**config.mk**
```make
export PLATFORM = ihp-sg13g2
export DESIGN_NAME = xcore_iram_arbiter_flat
export DESIGN_NICKNAME = d
export VERILOG_FILES = /design/src/rtl/xcore_iram_arbiter_if.sv /design/src/rtl/xcore_iram_arbiter.sv /design/src/flat_wrapper.sv
export SDC_FILE = /design/constraint.sdc
export NUM_CORES = 1
export LEC_CHECK = 0
export BUFFER_PORTS_ARGS = -buffer_cell sg13g2_buf_2
export CAP_MARGIN = 25
export CORE_AREA = 25 25 127 156
export CTS_CLUSTER_DIAMETER = 40
export DETAILED_ROUTE_END_ITERATION = 12
export DIE_AREA = 0 0 152 181
export PLACE_DENSITY = 0.86
export SETUP_SLACK_MARGIN = 0.4
export SYNTH_ARGS = -nofsm -noshare
export SYNTH_HDL_FRONTEND = slang
export SYNTH_SLANG_ARGS = --single-unit
```
**constraint.sdc**
```tcl
create_clock -name i_sys_clk -period 1.4 [get_ports i_sys_clk]
set_input_delay 0.28 -clock i_sys_clk [delete_from_list [all_inputs] [get_ports i_sys_clk]]
set_output_delay 0.28 -clock i_sys_clk [all_outputs]
set_load 0.005 [all_outputs]
```
**src/rtl/xcore_iram_arbiter_if.sv**
```systemverilog
// Bus bundle between the IRAM arbiter and its three neighbours: IF fetch, loader/debug, IRAM macro.
// slave = arbiter side, master = environment side.
interface xcore_iram_arbiter_if #(
  parameter int AW = 32,
  parameter int DW = 32
);
  logic          i_if_req;
  logic [AW-1:0] i_if_addr;
  logic          o_if_gnt;
  logic          o_if_rvalid;
  logic [DW-1:0] o_if_rdata;

  logic          i_ld_req;
  logic          i_ld_we;
  logic [AW-1:0] i_ld_addr;
  logic [DW-1:0] i_ld_wdata;
  logic          o_ld_gnt;
  logic          o_ld_rvalid;
  logic [DW-1:0] o_ld_rdata;

  logic          o_ram_en;
  logic          o_ram_we;
  logic [AW-1:0] o_ram_addr;
  logic [DW-1:0] o_ram_wdata;
  logic [DW-1:0] i_ram_rdata;

  logic          o_busy;

  modport slave (
    input  i_if_req, i_if_addr,
    output o_if_gnt, o_if_rvalid, o_if_rdata,
    input  i_ld_req, i_ld_we, i_ld_addr, i_ld_wdata,
    output o_ld_gnt, o_ld_rvalid, o_ld_rdata,
    output o_ram_en, o_ram_we, o_ram_addr, o_ram_wdata,
    input  i_ram_rdata,
    output o_busy
  );

  modport master (
    output i_if_req, i_if_addr,
    input  o_if_gnt, o_if_rvalid, o_if_rdata,
    output i_ld_req, i_ld_we, i_ld_addr, i_ld_wdata,
    input  o_ld_gnt, o_ld_rvalid, o_ld_rdata,
    input  o_ram_en, o_ram_we, o_ram_addr, o_ram_wdata,
    output i_ram_rdata,
    input  o_busy
  );
endinterface

```
**src/rtl/xcore_iram_arbiter.sv**
```systemverilog
// IRAM arbiter: fetch vs. loader/debug sharing one single-port sync RAM, IDLE->ACC->RSP per access.
// Define XCORE_IRAM_LDR_AGE_EN to let a starved loader win after LDR_MAX_WAIT lost arbitrations.
module xcore_iram_arbiter #(
  parameter int AW           = 32,
  parameter int DW           = 32,
  parameter int LDR_MAX_WAIT = 8
) (
  input  logic                 i_sys_clk,
  input  logic                 i_sys_rst,
  xcore_iram_arbiter_if.slave  bus
);
  localparam logic [1:0] S_IDLE = 2'd0;
  localparam logic [1:0] S_ACC  = 2'd1;
  localparam logic [1:0] S_RSP  = 2'd2;

  typedef struct packed {
    logic          ld;
    logic          we;
    logic [AW-1:0] addr;
    logic [DW-1:0] wdata;
  } acc_t;

  if (LDR_MAX_WAIT < 1) begin : g_cfg_err
    $error("xcore_iram_arbiter: LDR_MAX_WAIT must be >= 1");
  end

  logic [1:0] state;
  logic       own_ld;
  logic       any_req;
  logic       ld_win;
  acc_t       win;

  assign any_req = bus.i_if_req | bus.i_ld_req;

`ifdef XCORE_IRAM_LDR_AGE_EN
  localparam int CW = $clog2(LDR_MAX_WAIT + 1);
  logic [CW-1:0] age;
  logic          aged;

  assign aged   = (age == CW'(LDR_MAX_WAIT));
  assign ld_win = bus.i_ld_req & (~bus.i_if_req | aged);

  // Counts only arbitrations the loader actually lost.
  always_ff @(posedge i_sys_clk or negedge i_sys_rst) begin
    if (!i_sys_rst)                               age <= '0;
    else if (state == S_IDLE && any_req) begin
      if (ld_win)                                 age <= '0;
      else if (bus.i_ld_req && !aged)             age <= age + 1'b1;
    end
  end
`else
  assign ld_win = bus.i_ld_req & ~bus.i_if_req;
`endif

  always_comb begin
    win = '0;
    if (ld_win) begin
      win.ld    = 1'b1;
      win.we    = bus.i_ld_we;
      win.addr  = bus.i_ld_addr;
      win.wdata = bus.i_ld_wdata;
    end else begin
      win.addr  = bus.i_if_addr;
    end
  end

  // RAM-side regs are pulses: they hold the latched access for ACC only and are 0 elsewhere.
  always_ff @(posedge i_sys_clk or negedge i_sys_rst) begin
    if (!i_sys_rst) begin
      state           <= S_IDLE;
      own_ld          <= 1'b0;
      bus.o_if_gnt    <= 1'b0;
      bus.o_ld_gnt    <= 1'b0;
      bus.o_if_rvalid <= 1'b0;
      bus.o_ld_rvalid <= 1'b0;
      bus.o_ram_en    <= 1'b0;
      bus.o_ram_we    <= 1'b0;
      bus.o_ram_addr  <= '0;
      bus.o_ram_wdata <= '0;
    end else begin
      bus.o_if_gnt    <= 1'b0;
      bus.o_ld_gnt    <= 1'b0;
      bus.o_if_rvalid <= 1'b0;
      bus.o_ld_rvalid <= 1'b0;
      bus.o_ram_en    <= 1'b0;
      bus.o_ram_we    <= 1'b0;
      bus.o_ram_addr  <= '0;
      bus.o_ram_wdata <= '0;
      case (state)
        S_IDLE: if (any_req) begin
          state           <= S_ACC;
          own_ld          <= win.ld;
          bus.o_if_gnt    <= ~win.ld;
          bus.o_ld_gnt    <= win.ld;
          bus.o_ram_en    <= 1'b1;
          bus.o_ram_we    <= win.we;
          bus.o_ram_addr  <= win.addr;
          bus.o_ram_wdata <= win.wdata;
        end
        S_ACC: begin
          state           <= S_RSP;
          bus.o_if_rvalid <= ~own_ld;
          bus.o_ld_rvalid <= own_ld & ~bus.o_ram_we;
        end
        S_RSP:   state <= S_IDLE;
        default: state <= S_IDLE;
      endcase
    end
  end

  // Sync RAM data lands in RSP, the same cycle rvalid is high.
  assign bus.o_if_rdata = bus.o_if_rvalid ? bus.i_ram_rdata : '0;
  assign bus.o_ld_rdata = bus.o_ld_rvalid ? bus.i_ram_rdata : '0;
  assign bus.o_busy     = (state != S_IDLE);
endmodule
```
**src/flat_wrapper.sv**
```systemverilog
// flat-port wrapper written by rule: the top's interface ports become plain ports
module xcore_iram_arbiter_flat 
#(
  parameter int AW           = 32,
  parameter int DW           = 32,
  parameter int LDR_MAX_WAIT = 8
)
  (i_sys_clk, i_sys_rst, bus_i_if_req, bus_i_if_addr, bus_o_if_gnt, bus_o_if_rvalid, bus_o_if_rdata, bus_i_ld_req, bus_i_ld_we, bus_i_ld_addr, bus_i_ld_wdata, bus_o_ld_gnt, bus_o_ld_rvalid, bus_o_ld_rdata, bus_o_ram_en, bus_o_ram_we, bus_o_ram_addr, bus_o_ram_wdata, bus_i_ram_rdata, bus_o_busy);
  xcore_iram_arbiter_if #(.AW(AW), .DW(DW)) bus_i ();
  input  logic i_sys_clk;
  input  logic i_sys_rst;
  input wire logic [$bits(bus_i.i_if_req)-1:0] bus_i_if_req;
  input wire logic [$bits(bus_i.i_if_addr)-1:0] bus_i_if_addr;
  output wire logic [$bits(bus_i.o_if_gnt)-1:0] bus_o_if_gnt;
  output wire logic [$bits(bus_i.o_if_rvalid)-1:0] bus_o_if_rvalid;
  output wire logic [$bits(bus_i.o_if_rdata)-1:0] bus_o_if_rdata;
  input wire logic [$bits(bus_i.i_ld_req)-1:0] bus_i_ld_req;
  input wire logic [$bits(bus_i.i_ld_we)-1:0] bus_i_ld_we;
  input wire logic [$bits(bus_i.i_ld_addr)-1:0] bus_i_ld_addr;
  input wire logic [$bits(bus_i.i_ld_wdata)-1:0] bus_i_ld_wdata;
  output wire logic [$bits(bus_i.o_ld_gnt)-1:0] bus_o_ld_gnt;
  output wire logic [$bits(bus_i.o_ld_rvalid)-1:0] bus_o_ld_rvalid;
  output wire logic [$bits(bus_i.o_ld_rdata)-1:0] bus_o_ld_rdata;
  output wire logic [$bits(bus_i.o_ram_en)-1:0] bus_o_ram_en;
  output wire logic [$bits(bus_i.o_ram_we)-1:0] bus_o_ram_we;
  output wire logic [$bits(bus_i.o_ram_addr)-1:0] bus_o_ram_addr;
  output wire logic [$bits(bus_i.o_ram_wdata)-1:0] bus_o_ram_wdata;
  input wire logic [$bits(bus_i.i_ram_rdata)-1:0] bus_i_ram_rdata;
  output wire logic [$bits(bus_i.o_busy)-1:0] bus_o_busy;
  assign bus_i.i_if_req = bus_i_if_req;
  assign bus_i.i_if_addr = bus_i_if_addr;
  assign bus_o_if_gnt = bus_i.o_if_gnt;
  assign bus_o_if_rvalid = bus_i.o_if_rvalid;
  assign bus_o_if_rdata = bus_i.o_if_rdata;
  assign bus_i.i_ld_req = bus_i_ld_req;
  assign bus_i.i_ld_we = bus_i_ld_we;
  assign bus_i.i_ld_addr = bus_i_ld_addr;
  assign bus_i.i_ld_wdata = bus_i_ld_wdata;
  assign bus_o_ld_gnt = bus_i.o_ld_gnt;
  assign bus_o_ld_rvalid = bus_i.o_ld_rvalid;
  assign bus_o_ld_rdata = bus_i.o_ld_rdata;
  assign bus_o_ram_en = bus_i.o_ram_en;
  assign bus_o_ram_we = bus_i.o_ram_we;
  assign bus_o_ram_addr = bus_i.o_ram_addr;
  assign bus_o_ram_wdata = bus_i.o_ram_wdata;
  assign bus_i.i_ram_rdata = bus_i_ram_rdata;
  assign bus_o_busy = bus_i.o_busy;
  xcore_iram_arbiter #(.AW(AW), .DW(DW), .LDR_MAX_WAIT(LDR_MAX_WAIT)) u_core (.i_sys_clk(i_sys_clk), .i_sys_rst(i_sys_rst), .bus(bus_i));
endmodule
```
==> results.py, run 1 <==
metrics = {
    "job": {
        "maxCapViolCount": 0,
    },
    "synth": {
        "synth_seq_cells": 73,
        "syn-num-nets": 440,
        "netlist_instances": 307,
        "synth.most_common_cell": "and2_1",
        "ys_seq_area_share_pct": 62.47,
        "netlist_area_sq_um": 5726,
        "ys_top_cells_by_area": "dfrbpq_1, and2_1, a22oi_1, nor2b_1, nor2_1",
        "yosys_most_used_dff": "dfrbpq_1",
        "synth_cell_types": 13,
        "avgSynthCellArea_sq_um": 18.65,
        "yosysWarningCount": 1,
        "ys_top_cells_by_count": "and2_1, dfrbpq_1, nor2_1, a22oi_1, nor2b_1",
        "synth_top_cell_area_share_pct": 62.47,
        "synth.largest_area_cell": "dfrbpq_1",
    },
    "timing": {
        "worst_slack_ps": 231.2,
        "tightest_slew_ps": 216.9,
        "rsz0062_at_grt": "yes",
        "hold_violations": 0,
        "report.final.setup_viol": 0,
        "fanout_violations": 1,
        "fin_tns_setup_ps": 0,
        "min_period_ps": 1169,
        "finClkSkew_ps": 3.764,
        "slew-limit-headroom_pct": 91.35,
        "max_freq_mhz": 855.6,
        "slew_viol_final": 0,
        "fin_crit_sh_pct": 83.49,
    },
    "global_route": {
        "antenna_found_initial": 0,
        "grt-ovfl-total": 0,
        "grt_usage_pct": 9.273,
        "grt_pass1_wl_microns": 26810,
        "grt_max_degree": 17,
        "grt_pass1_vias": 3145,
    },
    "die": {
        "start_util_pct": 43.99,
        "dieArea_sq_um": 27510,
        "die-height_microns": 181,
        "die_w_microns": 152,
        "tap-cell-count": 0,
        "num_io_pins": 268,
        "rows": 34,
        "core-area_sq_um": 13020,
    },
    "place": {
        "portBuffers": 267,
        "gp_congestion": 0.6390,
        "place_inst": 596,
        "dp_slack_ps": 204.8,
        "hpwl_microns": 16570,
    },
    "route": {
        "vias": 3116,
        "drt-metal2-wl_microns": 9948,
        "wire_per_inst_microns": 30.62,
        "antenna_left": 0,
        "firstDrtPassIters": 4,
        "drc": 0,
        "wl_metal4_microns": 281,
        "first_iter_violations": 173,
        "dr_wl_metal3_microns": 9120,
        "routed_via_density": 4.930,
        "wl_microns": 19350,
    },
    "setup_path": {
        "cp.arrival_ps": 890,
        "worstPathCellList": "buf_8, buf_16, and2_1, buf_2",
        "rr_worst_depth": 6,
        "setup.worst_path.end_class": "primary output",
        "crit_fanout": 8,
        "slowest_delay_ps": 210,
        "worst-setup-path-type": "reg -> out",
        "crit_required_ps": 1120,
        "critPathLaunchType": "flip-flop",
        "slowest_stage": "dfrbpq_2",
    },
    "power_and_ir_drop": {
        "power_frac_seq_pct": 50.4,
        "clkPwrFrac_pct": 20.1,
        "p_int_mw": 5.456,
        "p_leak_nw": 325.1,
        "netSwitchingFraction_pct": 21.31,
        "power_switching_mw": 1.477,
        "peakVddDrop_mv": 12.14,
        "p_per_area_nw_per_um2": 761.3,
        "combPwrFrac_pct": 29.5,
    },
    "cells_and_area": {
        "antennaDiodeCount": 0,
        "seqCellArea_sq_um": 3582,
        "largest_registers": "u_core.bus.o_ram_addr (32), u_core.bus.o_ram_wdata (32), u_core.state (2)",
        "fin_nets": 760,
        "multi_input_comb_area_sq_um": 1843,
        "final_layout_size_suffix_gt1_share_pct": 50.00,
        "utilization_pct": 69.97,
        "final_cell_count_no_fill": 632,
        "fillCellCount": 624,
        "syn_to_final_growth_pct": 59.06,
    },
    "clock_tree": {
        "clock_path_buffers": 2,
        "root_buffer": "buf_4",
        "clk_latency_ps": 330,
        "cts_made_buffers": 17,
        "cts_tree": "built",
        "hold_buffers": 0,
        "cts-htree-levels": 4,
        "cts.sinks": 73,
        "clkTransAtPathRegs_ps": 30,
    },
    "status": {
        "failed_checks": "fanout limit",
        "status": "finished, violations left",
    },
    "hold_path": {
        "hold_path_depth": 2,
        "hp-class": "in -> reg",
    },
}
## stage by stage
stage / cell area, sq um / power (mW) / hold slack (ps)
after floorplan: 5726 / 4.125 / 244.0
after global placement: 8237 / 5.005 / 243.9
after detailed placement: 8237 / 5.046 / 259.0
after CTS: 9019 / 6.831 / 80.25
after global routing: 9108 / 7.221 / 61.93
final: 9108 / 6.934 / 94.05
## area by class of cell
type	instances	share of cell area [%]
clock inverters	7	0.4183
multi-input cells	203	20.24
repair buffers	327	35.40
clock buffers	17	4.303
inverters	5	0.3187
flip-flops and latches	73	39.32
## critical path, delay by kind of cell, from the launching register on
family        cells  cell delay (ps)
flops             1              210
simple gates      1               90
buf+inv           3              260
## timing repair
item / CTS / global route
gates resized for setup: 37 / 12
pin swaps: 19 / 3
setup buffers: 12 / 0
setup endpoints to repair: 68 / 91
## layer usage
metal   part of all wire (%)  GRT usage, %
Metal3                    47         15.14
Metal5                     0             0
Metal2                    51         22.67
Metal4                   1.5        0.1138
## layout by cell type, fill, tap and decap left out, drive strengths merged
cell type  Yosys  routed
a21oi          3       3
nor3           1       1
and2          98      98
nand2b         1       1
a22oi         32      32
inv            5      12
nor2          36      36
nor2b         32      32
buf           26     344
dfrbpq        73      73
## kinds of logic (layout without fill, tap and decap cells)
kind of cell / after synthesis / in the layout / synth area share, %
simple gates: 168 / 168 / 25.54
flops: 73 / 73 / 62.47
compound gates: 35 / 35 / 6.539
buf+inv: 31 / 356 / 5.451
## worst paths after layout
kind | startpoint | to | slack (ps)
min | bus_i_ld_wdata[6] | u_core.bus.o_ram_wdata[6] | 90
max | u_core.bus.o_if_rvalid | bus_o_if_rdata[9] | 230
max in group asynchronous | i_sys_rst | u_core.bus.o_ram_wdata[18] | 820
min reg2reg | u_core.bus.o_ram_we | u_core.bus.o_ld_rvalid | 260
min in group asynchronous | i_sys_rst | u_core.bus.o_ram_addr[6] | 160
max reg2reg | u_core.state[1] | u_core.bus.o_ram_wdata[20] | 460
## power groups by stage
stage               registers, mW  clock network [mW]  logic, mW
detailed placement           3.51                   0       1.54
global route                 3.52                1.51       2.19
finish                       3.50                1.39       2.05
CTS                          3.50                1.42       1.91
global placement             3.50                   0       1.51
floorplan                    3.51                   0      0.616
(Power assumes the default switching activity.)
==> inputs of run 2 (changes only) <==
--- a/config.mk
+++ b/config.mk
@@ -5,13 +5,14 @@
 export SDC_FILE = /design/constraint.sdc
 export NUM_CORES = 1
 export LEC_CHECK = 0
+export ABC_AREA = 1
 export BUFFER_PORTS_ARGS = -buffer_cell sg13g2_buf_2
 export CAP_MARGIN = 25
-export CORE_AREA = 25 25 127 156
+export CORE_AREA = 25 25 132 161
 export CTS_CLUSTER_DIAMETER = 40
 export DETAILED_ROUTE_END_ITERATION = 12
-export DIE_AREA = 0 0 152 181
-export PLACE_DENSITY = 0.86
+export DIE_AREA = 0 0 157 186
+export PLACE_DENSITY = 0.81
 export SETUP_SLACK_MARGIN = 0.4
 export SYNTH_ARGS = -nofsm -noshare
 export SYNTH_HDL_FRONTEND = slang
==> constraint.sdc (replaced) <==
create_clock -name i_sys_clk -period 1.2 [get_ports i_sys_clk]
set_input_delay 0.24 -clock i_sys_clk [delete_from_list [all_inputs] [get_ports i_sys_clk]]
set_output_delay 0.24 -clock i_sys_clk [all_outputs]
set_load 0.005 [all_outputs]
==> results.py, run 2 <==
metrics = {
    "power_and_ir_drop": {
        "peakVddDrop_mv": 10.34,
        "power_mw": 9.677,
        "p_leak_nw": 352.4,
        "p_per_area_nw_per_um2": 916.6,
    },
    "clock_tree": {
        "clkTransAtPathRegs_ps": 30,
        "cts_made_buffers": 17,
        "cts.sinks": 73,
        "hold_buffers": 0,
        "root_buffer": "buf_4",
        "cts-htree-levels": 4,
        "clk_latency_ps": 330,
        "clock_path_buffers": 2,
        "cts_tree": "built",
    },
    "global_route": {
        "grt_max_degree": 17,
        "antenna_found_initial": 0,
        "grt_pass1_wl_microns": 28350,
        "grt_pass1_vias": 3460,
        "grt_usage_pct": 9.293,
        "grt-ovfl-total": 0,
    },
    "synth": {
        "synth_cell_types": 12,
        "ys_top_cells_by_area": "dfrbpq_1, nand2_1, nand3_1, inv_1, nor2b_1",
        "avgSynthCellArea_sq_um": 15.63,
        "netlist_instances": 373,
        "yosysWarningCount": 1,
        "synth.most_common_cell": "nand2_1",
        "yosys_most_used_dff": "dfrbpq_1",
        "syn-num-nets": 506,
        "synth.largest_area_cell": "dfrbpq_1",
        "ys_seq_area_share_pct": 61.33,
        "netlist_area_sq_um": 5831,
        "synth_seq_cells": 73,
        "synth_top_cell_area_share_pct": 61.33,
        "ys_top_cells_by_count": "nand2_1, dfrbpq_1, inv_1, nand3_1, nor2b_1",
    },
    "die": {
        "rows": 35,
        "start_util_pct": 41.36,
        "core-area_sq_um": 14100,
        "num_io_pins": 268,
        "tap-cell-count": 0,
        "die-height_microns": 186,
        "die_w_microns": 157,
        "dieArea_sq_um": 29200,
    },
    "cells_and_area": {
        "final_area_sq_um": 10560,
        "final_cell_mix": "buf_2, dfrbpq_1, nand3_1, nand2_2, buf_8",
        "seqCellArea_sq_um": 3582,
        "largest_registers": "u_core.bus.o_ram_addr (32), u_core.bus.o_ram_wdata (32), u_core.state (2)",
        "layout_commonest_cell": "buf_2",
        "fin_nets": 852,
        "antennaDiodeCount": 0,
        "syn_to_final_growth_pct": 81.05,
        "fillCellCount": 525,
        "multi_input_comb_area_sq_um": 1931,
        "final_cell_count_no_fill": 724,
        "final_layout_size_suffix_gt1_share_pct": 62.57,
    },
    "route": {
        "first_iter_violations": 267,
        "routed_via_density": 5.272,
        "vias": 3817,
        "antenna_left": 0,
        "firstDrtPassIters": 5,
        "wl_microns": 23600,
        "drc": 0,
        "wire_per_inst_microns": 32.60,
    },
    "place": {
        "gp_congestion": 0.6721,
        "hpwl_microns": 17090,
        "dp_slack_ps": 145.1,
        "portBuffers": 267,
        "place_inst": 670,
        "placed_cell_area_sq_um": 8473,
    },
    "timing": {
        "hold_violations": 0,
        "min_period_ps": 1165,
        "fin_hold_ws_ps": 59.21,
        "fin_crit_sh_pct": 97.06,
        "max_freq_mhz": 858.5,
        "tightest_slew_ps": 203.3,
        "report.final.setup_viol": 0,
        "finClkSkew_ps": 4.991,
        "slew_viol_final": 0,
        "fanout_violations": 1,
        "slew-limit-headroom_pct": 91.89,
        "rsz0062_at_grt": "yes",
        "worst_slack_ps": 35.24,
    },
    "hold_path": {
        "hp-class": "in -> reg",
    },
    "status": {
        "status": "finished, violations left",
        "failed_checks": "fanout limit",
    },
    "setup_path": {
        "cp.arrival_ps": 920,
        "critPathLaunchType": "flip-flop",
        "worst-setup-path-type": "reg -> out",
        "setup.worst_path.end_class": "primary output",
        "crit_fanout": 8,
        "crit_required_ps": 960,
    },
    "job": {
        "maxCapViolCount": 0,
    },
}
run 2: cell types whose count changed after synthesis, sizes merged, moves of 32 or more:
cell   before  now
a22oi      32    0
and2       98    0
inv         5   70
nand2       0  101
nand3       0   64
nor2       36    4
run 2: worst max-delay path, stage by stage, from the launching register on:
cell and delay (ps):
dfrbpq_2 260, buf_8 130, nand2_2 80, inv_2 40, buf_2 80
run 2: logic make-up (layout without fill, tap and decap cells):
group                  after synthesis  count (layout)  synth area share, %
AND/OR/NAND/NOR                    203             203                28.44
AO/OA/AOI/OAI                        2               2               0.3111
flip-flops                          73              73                61.33
buffers and inverters               95             446                9.925
run 2: stage by stage:
stage	setup TNS, ps	utilization (%)
6_report	0	74.89
5_1_grt	-63.26	74.89
4_1_cts	0	69.32
3_5_place_dp	0	60.10
3_3_place_gp	0	60.10
2_1_floorplan	0	-
run 2: cell type report:
cell class,instances,share of cell area (%)
repair buffers,352,39.30
inverters,70,4.417
clock inverters,7,0.3609
clock buffers,17,3.712
multi-input cells,205,18.28
flip-flops and latches,73,33.92
run 2: layer usage:
metal | up-vias | global-route usage, % | share of wire (%) | routed length (microns)
Metal3 | 198 | 15.38 | 46 | 10790
Metal5 | - | 0 | 0 | 0
Metal1 | 1876 | - | - | -
Metal2 | 1743 | 22.52 | 50 | 11700
Metal4 | 0 | 0 | 4.7 | 1112
run 2: report_power, final:
| part | internal [mW] | switching, mW |
|---|---|---|
| sequential | 3.98 | 0.136 |
| clock | 1.02 | 0.633 |
| combinational | 2.30 | 1.61 |
run 2: final timing paths:
kind,start,end,slack [ps],depth (start not counted)
max,u_core.bus.o_if_rvalid,bus_o_if_rdata[6],40,4
min,bus_i_ld_wdata[11],u_core.bus.o_ram_wdata[11],60,2
max reg2reg,u_core.state[1],u_core.state[0],160,10
min reg2reg,u_core.state[0],u_core.bus.o_if_rvalid,290,2
max in group asynchronous,i_sys_rst,u_core.bus.o_ram_addr[9],640,3
min in group asynchronous,i_sys_rst,u_core.own_ld,170,1
run 2: repair_timing:
item                       4_1_cts  5_1_grt
setup buffers                   25        5
resized for setup              116      112
setup endpoints to repair      198      199
gates cloned                     0        0
pin swaps                       22       17
==> inputs of run 3 (changes only) <==
--- a/config.mk
+++ b/config.mk
@@ -5,14 +5,14 @@
 export SDC_FILE = /design/constraint.sdc
 export NUM_CORES = 1
 export LEC_CHECK = 0
-export ABC_AREA = 1
 export BUFFER_PORTS_ARGS = -buffer_cell sg13g2_buf_2
 export CAP_MARGIN = 25
-export CORE_AREA = 25 25 132 161
+export CORE_AREA = 25 25 130 159
+export CTS_BUF_LIST = sg13g2_buf_8
 export CTS_CLUSTER_DIAMETER = 40
 export DETAILED_ROUTE_END_ITERATION = 12
-export DIE_AREA = 0 0 157 186
-export PLACE_DENSITY = 0.81
+export DIE_AREA = 0 0 155 184
+export PLACE_DENSITY = 0.82
 export SETUP_SLACK_MARGIN = 0.4
 export SYNTH_ARGS = -nofsm -noshare
 export SYNTH_HDL_FRONTEND = slang
==> results.py, run 3 (synthesized netlist as in run 1, its figures left out) <==
metrics = {
    "power_and_ir_drop": {
        "p_leak_nw": 373.0,
        "p_per_area_nw_per_um2": 885.2,
        "peakVddDrop_mv": 8.812,
    },
    "timing": {
        "max_freq_mhz": 990.4,
        "fin_crit_sh_pct": 84.14,
        "slew_viol_final": 0,
        "fin_hold_ws_ps": 166.1,
        "hold_violations": 0,
        "fanout_violations": 1,
        "min_period_ps": 1010,
        "finClkSkew_ps": 3.777,
        "tightest_slew_ps": 217.4,
        "rsz0062_at_grt": "yes",
        "fin_tns_setup_ps": 0,
        "slew-limit-headroom_pct": 91.33,
        "report.final.setup_viol": 0,
    },
    "die": {
        "die_w_microns": 155,
        "rows": 35,
        "dieArea_sq_um": 28520,
        "num_io_pins": 268,
        "die-height_microns": 184,
        "tap-cell-count": 0,
        "start_util_pct": 41.55,
        "core-area_sq_um": 13780,
    },
    "global_route": {
        "grt-ovfl-total": 0,
        "grt_max_degree": 17,
        "antenna_found_initial": 0,
        "grt_pass1_wl_microns": 26360,
        "grt_usage_pct": 8.968,
        "grt_pass1_vias": 2979,
    },
    "cells_and_area": {
        "layout_commonest_cell": "buf_2",
        "final_layout_size_suffix_gt1_share_pct": 51.74,
        "largest_registers": "u_core.bus.o_ram_addr (32), u_core.bus.o_ram_wdata (32), u_core.state (2)",
        "utilization_pct": 66.66,
        "fin_nets": 762,
        "fillCellCount": 656,
        "syn_to_final_growth_pct": 60.42,
        "final_cell_mix": "buf_2, and2_1, dfrbpq_1, nor2_1",
        "antennaDiodeCount": 0,
    },
    "job": {
        "maxCapViolCount": 0,
    },
    "clock_tree": {
        "clkTransAtPathRegs_ps": 30,
        "cts-htree-levels": 4,
        "cts_made_buffers": 17,
        "root_buffer": "buf_8",
        "hold_buffers": 0,
        "clock_path_buffers": 2,
        "clk_latency_ps": 220,
        "cts_tree": "built",
        "cts.sinks": 73,
    },
    "route": {
        "vias": 3137,
        "drc": 0,
        "antenna_left": 0,
        "wire_per_inst_microns": 31.05,
        "first_iter_violations": 143,
        "wl_microns": 19690,
        "routed_via_density": 4.948,
        "firstDrtPassIters": 4,
    },
    "place": {
        "gp_congestion": 0.6727,
        "hpwl_microns": 16650,
        "portBuffers": 267,
    },
    "setup_path": {
        "cp.arrival_ps": 770,
        "crit_fanout": 6,
        "slowest_stage": "dfrbpq_2",
        "critical-path-top-delay-family": "flip-flops",
        "worst-setup-path-type": "reg -> out",
        "setup.worst_path.end_class": "primary output",
        "slowest_delay_ps": 240,
        "crit_buf_inv": 2,
        "crit_required_ps": 960,
        "cpMostUsedCell": "buf_2",
        "critPathLaunchType": "flip-flop",
        "worstPathCellList": "buf_2, and2_1, buf_2",
    },
    "status": {
        "failed_checks": "fanout limit",
        "status": "finished, violations left",
    },
    "hold_path": {
        "hp-class": "in -> reg",
    },
}
-- run 3: through the flow --
| stage | std cells | worst slack (ps) | cell area [sq um] | power [mW] |
|---|---|---|---|---|
| finish | 634 | 190.3 | 9186 | 8.132 |
| global route | 634 | 139.6 | 9186 | 8.474 |
| floorplan | 307 | 359.8 | 5813 | 4.847 |
| global placement | 597 | 150.1 | 8286 | 5.903 |
| CTS | 633 | 202.0 | 9103 | 8.053 |
| detailed placement | 597 | 108.7 | 8286 | 5.956 |
-- run 3: power breakdown --
part	internal (mW)	switching, mW	total, mW
logic	1.36	1.00	2.37
registers	3.98	0.114	4.09
clock network	1.05	0.630	1.68
total	6.39	1.75	8.13
-- run 3: what timing repair did --
| item | in CTS | in global routing |
|---|---|---|
| setup buffers | 12 | 1 |
| gates cloned | 0 | 0 |
| pin swaps | 20 | 5 |
| endpoints found under the setup margin | 118 | 120 |
| resized for setup | 44 | 14 |
-- run 3: routing by layer --
layer   global-route usage (%)  vias to the layer above  wire length, microns
Metal5                       0                        -                     0
Metal1                       -                     1686                     -
Metal3                   14.05                       60                  9013
Metal2                   22.69                     1391                 10200
Metal4                  0.1124                        0                   471
-- run 3: path summary, 6_finish.rpt --
check	start	endpoint	slack, ps	cells after the start
min in group asynchronous	i_sys_rst	u_core.bus.o_ram_addr[17]	230	1
max in group asynchronous	i_sys_rst	u_core.bus.o_ram_wdata[10]	610	3
min	bus_i_ld_wdata[13]	u_core.bus.o_ram_wdata[13]	170	2
min reg2reg	u_core.bus.o_ram_we	u_core.bus.o_ld_rvalid	260	1
max reg2reg	u_core.state[1]	u_core.bus.o_ram_wdata[6]	320	6
max	u_core.bus.o_ld_rvalid	bus_o_ld_rdata[11]	190	3
-- run 3: cell type report --
cell class                      count  area, sq um  area share, %
Clock buffer                       17        401.0          4.365
Inverter                            5        32.66         0.3555
Multi-Input combinational cell    203         1849          20.13
Timing Repair Buffer              329         3284          35.75
Clock inverter                      7        38.10         0.4148
Sequential cell                    73         3582          38.99
